[src/rtl/onehot_encoder_q.sv]
// rtl/onehot_encoder_q.sv - sticky multi-hot request collector emitting binary indices on a valid/ready stream
// Optional feature: ROUND_ROBIN_EN selects rotating priority instead of fixed lowest-index priority.
module onehot_encoder_q #(
    parameter  int W  = 8,
    localparam int IW = $clog2(W)
) (
    input  logic          clk_i,
    input  logic          rst_ni,
    input  logic [W-1:0]  req_i,
    input  logic          flush_i,
    input  logic          out_ready_i,
    output logic          out_valid_o,
    output logic [IW-1:0] out_idx_o,
    output logic [W-1:0]  pending_o,
    output logic          busy_o
);

    logic [W-1:0]  pending_q, pending_d;
    logic          out_valid_q, out_valid_d;
    logic [IW-1:0] out_idx_q, out_idx_d;
    logic [IW-1:0] sel;
    logic          load;
    logic [W-1:0]  clr_mask;

`ifdef ROUND_ROBIN_EN
    logic [IW-1:0] ptr_q, ptr_d;
    logic [IW-1:0] cand;
    logic          found;

    // Search starts one past the last served index and wraps around.
    always_comb begin
        sel   = '0;
        cand  = '0;
        found = 1'b0;
        for (int i = 0; i < W; i++) begin
            cand = ptr_q + IW'(i);
            if (!found && pending_q[cand]) begin
                sel   = cand;
                found = 1'b1;
            end
        end
    end
`else
    // Walk downwards so the lowest set bit is the final assignment.
    always_comb begin
        sel = '0;
        for (int i = W - 1; i >= 0; i--) begin
            if (pending_q[i]) begin
                sel = IW'(i);
            end
        end
    end
`endif

    assign load     = (|pending_q) && (!out_valid_q || out_ready_i);
    assign clr_mask = load ? (W'(1) << sel) : '0;

    always_comb begin
        pending_d   = (pending_q & ~clr_mask) | req_i;
        out_valid_d = out_valid_q;
        out_idx_d   = out_idx_q;
        if (load) begin
            out_valid_d = 1'b1;
            out_idx_d   = sel;
        end else if (out_valid_q && out_ready_i) begin
            out_valid_d = 1'b0;
        end
        if (flush_i) begin
            pending_d   = '0;
            out_valid_d = 1'b0;
        end
    end

`ifdef ROUND_ROBIN_EN
    always_comb begin
        ptr_d = ptr_q;
        if (load) begin
            ptr_d = sel + IW'(1);
        end
        if (flush_i) begin
            ptr_d = '0;
        end
    end

    always_ff @(posedge clk_i or negedge rst_ni) begin
        if (!rst_ni) begin
            ptr_q <= '0;
        end else begin
            ptr_q <= ptr_d;
        end
    end
`endif

    always_ff @(posedge clk_i or negedge rst_ni) begin
        if (!rst_ni) begin
            pending_q   <= '0;
            out_valid_q <= 1'b0;
            out_idx_q   <= '0;
        end else begin
            pending_q   <= pending_d;
            out_valid_q <= out_valid_d;
            out_idx_q   <= out_idx_d;
        end
    end

    assign out_valid_o = out_valid_q;
    assign out_idx_o   = out_idx_q;
    assign pending_o   = pending_q;
    assign busy_o      = (|pending_q) | out_valid_q;

endmodule

[config.mk]
export PLATFORM = ihp-sg13g2
export DESIGN_NAME = onehot_encoder_q
export DESIGN_NICKNAME = d
export VERILOG_FILES = /design/src/rtl/onehot_encoder_q.sv
export SDC_FILE = /design/constraint.sdc
export NUM_CORES = 1
export LEC_CHECK = 0
export BUFFER_PORTS_ARGS = -buffer_cell sg13g2_buf_2
export CORE_AREA = 18 18 81 84
export CTS_BUF_LIST = sg13g2_buf_8
export DETAILED_ROUTE_END_ITERATION = 10
export DIE_AREA = 0 0 99 102
export GPL_TIMING_DRIVEN = 0
export PLACE_DENSITY = 0.54
export SLEW_MARGIN = 20
export SYNTH_ARGS = -nofsm -noshare
export SYNTH_HDL_FRONTEND = slang
export SYNTH_SLANG_ARGS = --single-unit
export TNS_END_PERCENT = 1
[constraint.sdc]
create_clock -name clk_i -period 1.4 [get_ports clk_i]
set_input_delay 0.28 -clock clk_i [delete_from_list [all_inputs] [get_ports clk_i]]
set_output_delay 0.28 -clock clk_i [all_outputs]
set_load 0.05 [all_outputs]
==> impl_metrics.json, run 1 <==
{
  "clock_path_buffers": 2,
  "synth_flop_cell": "dfrbpq_1",
  "clk_pin_slew_ns": 0.03,
  "antenna_cells": 0,
  "syn_area_um2": 1087,
  "max-cap-violations": 0,
  "criticalPathCategory": "reg2out",
  "die_w_um": 99,
  "dp.cells": 90,
  "hp-class": "reg2reg",
  "drtAntennaViolNets": 0,
  "dr.pass1.iters": 4,
  "r2r-start": "pending_o[3]$_DFF_PN0_",
  "rsz0062_at_grt": "false",
  "vdd_ir_drop_max_mv": 3.197,
  "die_area_um2": 10100,
  "cts_setup_buffers": 0,
  "final_cell_count_no_fill": 93,
  "track_usage_pct": 3.713,
  "arrival_ns": 0.92,
  "slew_viol_final": 0,
  "ys_seq_elements": 12,
  "status": "finished clean",
  "cp_data_required_time_ns": 1.12,
  "drv_fanout": 0,
  "root_buffer": "buf_8",
  "num_rows": 17,
  "wl_um": 2404,
  "synth_seq_area_share_pct": 54.09,
  "timing.fmax_mhz": 832.9,
  "globalplace.congestion": 0.5086,
  "hp-start": "out_idx_o[2]$_DFFE_PN0P_",
  "synth_common_cells": "12 x dfrbpq_1, 11 x a21oi_1, 8 x o21ai_1",
  "finish.net_count": 107,
  "wl_per_cell_um": 25.85,
  "start_util_pct": 27.10,
  "max-slew-margin-rel_pct": 86.32,
  "avgSynthCellArea_um2": 16.98,
  "synthCells": 64,
  "antenna_found_initial": 0,
  "tap_cells": 0,
  "port_buffers": 24,
  "post-dp-hpwl_um": 1967,
  "synth_nets": 76,
  "min_period_over_period_pct": 85.75,
  "wl_metal3_um": 1098,
  "critPathLaunch": "pending_o[3]$_DFF_PN0_",
  "path_max_fanout": 6,
  "io_pins": 25,
  "overflow": 0,
  "critPathLaunchType": "flop",
  "hold_violations": 0,
  "vias_per_cell": 5.892,
  "power_density_nw_per_um2": 654.3,
  "vias": 548,
  "netlist_top_cells_area": "dfrbpq_1 54%, a21oi_1 9.2%, o21ai_1 6.7%, nor2_1 4.7%, nor4_2 4.0%",
  "core_um2": 4010,
  "grt_pass1_vias": 568,
  "die_y_um": 102,
  "cts.repair.resized": 0,
  "leakage_uw": 0.1683,
  "drt-metal2-wl_um": 1288,
  "htreeDepth": 1,
  "synthDistinctLibCells": 19,
  "cts_tree": "done",
  "metal4_length_um": 17,
  "setup_tns_ns": 0,
  "ff2ff_setup_slack_ns": 0.39,
  "synth_top_area_share_pct": 54.09,
  "post-synth-top-area-cell": "dfrbpq_1",
  "area_growth_pct": 27.88,
  "cts_sinks": 12,
  "tightest_slew_ns": 0.3430,
  "grt_pass1_wl_um": 3844,
  "grt_max_degree": 9,
  "numCtsBuffers": 3,
  "dr.first_iter.drc_count": 31,
  "worst_clock_skew_ns": 0.0009757,
  "drive_gt1_share_pct": 33.33,
  "hold-worst-slack_ns": 0.2842,
  "cp-end-kind": "output port",
  "clk_latency_ns": 0.13,
  "period_minus_slack_ns": 1.201,
  "hold_buffers": 0,
  "drcViolationCount": 0,
  "yosys_warnings": 1,
  "yosysMostFrequentCell": "dfrbpq_1",
  "finalSetupViolCount": 0
}
==> sequential cells by signal, indices dropped and copies added (netlist names) <==
signal,cells
out_valid_o,1
out_idx_o,3
pending_o,8
==> per-layer routing <==
| metal | share of wire, % | vias up | global-route usage [%] |
|---|---|---|---|
| Metal1 | - | 295 | - |
| Metal2 | 54 | 247 | 9.685 |
| Metal3 | 46 | 6 | 5.574 |
| Metal4 | 0.71 | 0 | 0 |
| Metal5 | 0 | - | 0 |
==> cells by family (layout without fill, tap and decap cells) <==
logic type	after synthesis	count (layout)	synth area share, %
muxes	1	1	1.669
buffers and inverters	7	36	4.007
AOI/OAI and AO/OA	21	21	18.53
and+or+nand+nor	23	23	21.70
DFF	12	12	54.09
==> area by class of cell <==
cell class	count	area, um^2
multi-input combinational	45	455.4
inverter	7	43.55
fill	276	2620
sequential	12	587.9
timing repair buffer	26	232.2
clock buffer	3	70.76
==> critical path: stages (launching register included) <==
cell and delay, ns:
dfrbpq_1 0.24, nor4_2 0.20, and2_1 0.15, nand2b_1 0.06, buf_2 0.14
==> power by group <==
group	switching [uW]	internal, uW
registers	22.6	499
logic	99.6	52.5
clock network	78.1	158
==> per-stage QoR <==
step           total power, uW  util (%)  worst slack, ns  instance area, um^2
2_1_floorplan            620.3         -           0.2015                 1087
3_3_place_gp             674.3     32.53           0.3279                 1305
3_5_place_dp             678.6     32.90           0.3269                 1319
4_1_cts                  916.9     34.66           0.1845                 1390
5_1_grt                  945.0     34.66           0.1237                 1390
6_report                 909.4     34.66           0.1994                 1390
==> cell usage in the layout, fill, tap and decap left out, drive strengths merged <==
cell type	instances
a21oi	11
and2	1
mux2	1
dfrbpq	12
nor3	2
nor2	7
o21ai	8
inv	7
or3	2
nand2	1
nor4	3
nor2b	2
nand2b	2
buf	29
and4	1
or2	2
a221oi	2
==> worst paths after layout <==
kind,end,depth (start not counted)
setup / recovery,busy_o,4
hold reg to reg,out_idx_o[2]$_DFFE_PN0P_,2
min in group asynchronous,out_idx_o[2]$_DFFE_PN0P_,2
hold / removal,out_idx_o[2]$_DFFE_PN0P_,2
setup reg to reg,pending_o[7]$_DFF_PN0_,4
max in group asynchronous,pending_o[2]$_DFF_PN0_,2
(Power assumes the default switching activity.)
==> inputs of run 2 (changes only) <==
--- a/config.mk
+++ b/config.mk
@@ -6,12 +6,14 @@
 export NUM_CORES = 1
 export LEC_CHECK = 0
 export BUFFER_PORTS_ARGS = -buffer_cell sg13g2_buf_2
+export CELL_PAD_IN_SITES_DETAIL_PLACEMENT = 0
+export CELL_PAD_IN_SITES_GLOBAL_PLACEMENT = 2
 export CORE_AREA = 18 18 81 84
 export CTS_BUF_LIST = sg13g2_buf_8
 export DETAILED_ROUTE_END_ITERATION = 10
 export DIE_AREA = 0 0 99 102
 export GPL_TIMING_DRIVEN = 0
-export PLACE_DENSITY = 0.54
+export PLACE_DENSITY = 0.77
 export SLEW_MARGIN = 20
 export SYNTH_ARGS = -nofsm -noshare
 export SYNTH_HDL_FRONTEND = slang
==> impl_metrics.json, run 2 (synthesis results as in run 1) <==
{
  "wl_um": 2321,
  "post-dp-hpwl_um": 1923,
  "area_growth_pct": 27.88,
  "die_w_um": 99,
  "dr.pass1.iters": 4,
  "worst_clock_skew_ns": 0.0007600,
  "layout_common_cells": "24 x buf_2, 12 x dfrbpq_1, 11 x a21oi_1",
  "hold_violations": 0,
  "finalSetupViolCount": 0,
  "antenna_found_initial": 0,
  "max-cap-violations": 0,
  "htreeDepth": 1,
  "drcViolationCount": 0,
  "grt_max_degree": 9,
  "tightest_slew_ns": 0.3461,
  "tap_cells": 0,
  "grt_pass1_vias": 570,
  "die_y_um": 102,
  "setup_tns_ns": 0,
  "vias_per_cell": 5.624,
  "hold_buffers": 0,
  "leakage_uw": 0.1687,
  "min_period_over_period_pct": 86.53,
  "clock_path_buffers": 2,
  "root_buffer": "buf_8",
  "cp_data_required_time_ns": 1.12,
  "clk_latency_ns": 0.12,
  "die_area_um2": 10100,
  "num_rows": 17,
  "vdd_ir_drop_max_mv": 3.566,
  "drtAntennaViolNets": 0,
  "timing.fmax_mhz": 825.5,
  "dpl_worst_slack_ns": 0.3146,
  "vias": 523,
  "post-route-util_pct": 34.66,
  "io_pins": 25,
  "dr.first_iter.drc_count": 29,
  "cts.repair.resized": 0,
  "power_density_nw_per_um2": 655.3,
  "start_util_pct": 27.10,
  "setup_slack_ns": 0.1886,
  "numCtsBuffers": 3,
  "finish.net_count": 107,
  "fillCellCount": 274,
  "drive_gt1_share_pct": 33.33,
  "overflow": 0,
  "grt_pass1_wl_um": 3700,
  "path_max_fanout": 6,
  "clk_pin_slew_ns": 0.03,
  "hp-class": "reg2reg",
  "drv_fanout": 0,
  "max-slew-margin-rel_pct": 86.20,
  "cts_tree": "done",
  "largest_register_ffs": 8,
  "slew_viol_final": 0,
  "cts_setup_buffers": 0,
  "port_buffers": 24,
  "criticalPathCategory": "reg2out",
  "antenna_cells": 0,
  "period_minus_slack_ns": 1.211,
  "rsz0062_at_grt": "false",
  "cts_sinks": 12,
  "wl_per_cell_um": 24.96,
  "arrival_ns": 0.93,
  "cp-end-kind": "output port",
  "track_usage_pct": 3.473,
  "critPathLaunchType": "flop",
  "core_um2": 4010,
  "status": "finished clean",
  "layout_commonest_cell": "buf_2",
  "globalplace.congestion": 0.5119
}
==> run 2: layout make-up <==
class	instances	area (um^2)	area share, %
inverters	7	43.55	3.133
repair buffers	26	232.2	16.71
multi-input cells	45	455.4	32.77
clock buffers	3	70.76	5.091
flip-flops and latches	12	587.9	42.30
==> run 2: per-layer routing <==
metal | global-route usage (%) | routed length [um] | vias up | share of wire (%)
Metal1 | - | - | 295 | -
Metal2 | 8.604 | 1286 | 222 | 55
Metal3 | 5.574 | 1007 | 6 | 43
Metal4 | 0 | 27 | 0 | 1.2
Metal5 | 0 | 0 | - | 0
==> run 2: final timing paths <==
| kind | from | to | slack [ns] | cells after the start |
|---|---|---|---|---|
| worst min-delay path | out_idx_o[2]$_DFFE_PN0P_ | out_idx_o[2]$_DFFE_PN0P_ | 0.28 | 2 |
| worst min register to register | out_idx_o[2]$_DFFE_PN0P_ | out_idx_o[2]$_DFFE_PN0P_ | 0.28 | 2 |
| min in group asynchronous | rst_ni | pending_o[0]$_DFF_PN0_ | 0.47 | 2 |
| max in group asynchronous | rst_ni | pending_o[2]$_DFF_PN0_ | 0.78 | 2 |
| worst max-delay path | pending_o[3]$_DFF_PN0_ | busy_o | 0.19 | 4 |
| worst max register to register | pending_o[3]$_DFF_PN0_ | pending_o[7]$_DFF_PN0_ | 0.40 | 4 |
==> run 2: metrics by stage <==
step	area, um^2	hold slack (ns)	total power, uW	instances
floorplan	1087	0.3327	620.3	64
global placement	1305	0.2723	675.0	88
detailed placement	1319	0.2754	677.5	90
CTS	1390	0.2863	917.1	93
global route	1390	0.3147	943.3	93
finish	1390	0.2793	910.8	93
==> run 2: worst max-delay path: stages (launching register included) <==
cell      delay (ns)
dfrbpq_1        0.23
nor4_2          0.21
and2_1          0.16
nand2b_1        0.06
buf_2           0.14
==> run 2: power by group <==
group	internal, uW	switching, uW
clock network	158	81.8
logic	52.5	98.8
registers	499	21.0
==> inputs of run 3 (changes only) <==
--- a/config.mk
+++ b/config.mk
@@ -5,6 +5,7 @@
 export SDC_FILE = /design/constraint.sdc
 export NUM_CORES = 1
 export LEC_CHECK = 0
+export ABC_AREA = 1
 export BUFFER_PORTS_ARGS = -buffer_cell sg13g2_buf_2
 export CELL_PAD_IN_SITES_DETAIL_PLACEMENT = 0
 export CELL_PAD_IN_SITES_GLOBAL_PLACEMENT = 2
@@ -13,7 +14,8 @@
 export DETAILED_ROUTE_END_ITERATION = 10
 export DIE_AREA = 0 0 99 102
 export GPL_TIMING_DRIVEN = 0
-export PLACE_DENSITY = 0.77
+export PLACE_DENSITY = 0.82
+export RECOVER_POWER = 25
 export SLEW_MARGIN = 20
 export SYNTH_ARGS = -nofsm -noshare
 export SYNTH_HDL_FRONTEND = slang
==> impl_metrics.json, run 3 <==
{
  "hold_buffers": 0,
  "vdd_ir_drop_max_mv": 4.484,
  "synth_seq_area_share_pct": 52.77,
  "port_buffers": 24,
  "ff2ff_setup_slack_ns": 0.40,
  "io_pins": 25,
  "num_rows": 17,
  "area_growth_pct": 27.69,
  "yosysMostFrequentCell": "inv_1",
  "cp_data_required_time_ns": 1.12,
  "slew_viol_final": 0,
  "dr.pass1.iters": 4,
  "die_w_um": 99,
  "path_max_fanout": 5,
  "root_buffer": "buf_8",
  "synth_flop_cell": "dfrbpq_1",
  "grt_pass1_vias": 616,
  "drive_gt1_share_pct": 29.36,
  "leakage_uw": 0.1647,
  "drv_fanout": 0,
  "timing.rr.end": "pending_o[5]$_DFF_PN0_",
  "reg2reg_depth": 6,
  "tightest_slew_ns": 0.2301,
  "criticalPathCategory": "reg2out",
  "critPathLaunchType": "flop",
  "total_power_uw": 904.2,
  "track_usage_pct": 3.463,
  "r2r-start": "pending_o[2]$_DFF_PN0_",
  "vias_per_cell": 5.028,
  "grt_max_degree": 9,
  "die_area_um2": 10100,
  "fillCellCount": 284,
  "layout_commonest_cell": "buf_2",
  "multiInputGateArea_um2": 411.9,
  "layout_common_cells": "23 x buf_2, 21 x inv_1, 12 x dfrbpq_1",
  "tap_cells": 0,
  "max-slew-margin-rel_pct": 90.82,
  "die_y_um": 102,
  "placed_area_um2": 1354,
  "wl_per_cell_um": 20.65,
  "dr.first_iter.drc_count": 22,
  "post-synth-top-area-cell": "dfrbpq_1",
  "synth_nets": 91,
  "clk_pin_slew_ns": 0.03,
  "finish.net_count": 123,
  "vias": 548,
  "arrival_ns": 0.87,
  "antenna_found_initial": 0,
  "htreeDepth": 1,
  "hold_violations": 0,
  "power_density_nw_per_um2": 635.7,
  "cts.repair.resized": 0,
  "clk_latency_ns": 0.13,
  "start_util_pct": 27.78,
  "avgSynthCellArea_um2": 14.10,
  "overflow": 0,
  "syn_area_um2": 1114,
  "core_um2": 4010,
  "hp-start": "flush_i",
  "cts_sinks": 12,
  "grt_pass1_wl_um": 3657,
  "drtAntennaViolNets": 0,
  "setup_tns_ns": 0,
  "post-dp-hpwl_um": 1940,
  "worst_clock_skew_ns": 0.001158,
  "cts_tree": "done",
  "synth_top_area_share_pct": 52.77,
  "drcViolationCount": 0,
  "synth_common_cells": "21 x inv_1, 12 x dfrbpq_1, 11 x a21oi_1, 11 x nand2_1, 7 x nor2_1",
  "antenna_cells": 0,
  "hold_depth": 2,
  "cts_setup_buffers": 0,
  "finalSetupViolCount": 0,
  "largest_register_ffs": 8,
  "synthCells": 79,
  "yosys_warnings": 1,
  "hold-worst-slack_ns": 0.2772,
  "max-cap-violations": 0,
  "ys_seq_elements": 12,
  "clock_path_buffers": 2,
  "hp-class": "in2reg",
  "post-route-util_pct": 35.48,
  "globalplace.congestion": 0.4968,
  "regArea_um2": 587.9,
  "rsz0062_at_grt": "false",
  "synthDistinctLibCells": 13,
  "holdPathEnd": "out_valid_o$_DFFE_PN0P_",
  "period_minus_slack_ns": 1.153,
  "timing.fmax_mhz": 867.1,
  "netlist_top_cells_area": "dfrbpq_1 53%, inv_1 10%, a21oi_1 9.0%, nand2_1 7.2%, o21ai_1 4.9%",
  "stdcell_area_um2": 1422,
  "min_period_over_period_pct": 82.38,
  "status": "finished clean",
  "cp-end-kind": "output port",
  "numCtsBuffers": 3,
  "wl_um": 2251
}
[run 3: critical path: stages, from the launching register on]
cell and delay, ns:
dfrbpq_1 0.21, nor2_2 0.11, nand2_2 0.08, nor2_1 0.12
nand2_1 0.07, buf_2 0.14
[run 3: worst max path at each step]
| stage | startpoint | endpoint | slack, ns | depth (start not counted) |
|---|---|---|---|---|
| 2_1_floorplan | pending_o[2]$_DFF_PN0_ | busy_o | 0.24 | 4 |
| 3_3_place_gp | out_ready_i | pending_o[5]$_DFF_PN0_ | 0.37 | 6 |
| 3_5_place_dp | out_ready_i | pending_o[5]$_DFF_PN0_ | 0.37 | 6 |
| 4_1_cts | pending_o[2]$_DFF_PN0_ | busy_o | 0.23 | 5 |
| 5_1_grt | pending_o[4]$_DFF_PN0_ | busy_o | 0.1 | 5 |
| 6_report | pending_o[2]$_DFF_PN0_ | busy_o | 0.25 | 5 |
[run 3: kinds of logic (layout without fill, tap and decap cells)]
| family | count (synthesis) | count (layout) | synth area share, % |
|---|---|---|---|
| compound gates | 19 | 19 | 16.29 |
| simple gates | 27 | 27 | 20.68 |
| buf+inv | 21 | 51 | 10.26 |
| flops | 12 | 12 | 52.77 |
[run 3: stage by stage]
step	instances	worst slack, ns
final	109	0.2467
after global routing	109	0.09626
after CTS	109	0.2288
after detailed placement	106	0.3693
after global placement	103	0.3706
after floorplan	79	0.2416
[run 3: per-layer routing]
| metal | GRT usage [%] | routed length [um] |
|---|---|---|
| Metal2 | 9.215 | 1224 |
| Metal3 | 5.054 | 993 |
| Metal4 | 0 | 33 |
| Metal5 | 0 | 0 |
[run 3: where the power goes]
part / total [uW] / switching [uW] / internal [uW]
sequential: 511 / 14.6 / 497
combinational: 155 / 108 / 46.6
clock: 238 / 80.4 / 158
[run 3: area by class of cell]
type                       instances  share of cell area, %
sequential                        12                  41.33
clock buffer                       3                  4.974
inverter                          21                  8.036
multi-input combinational         46                  28.95
timing repair buffer              27                  16.71
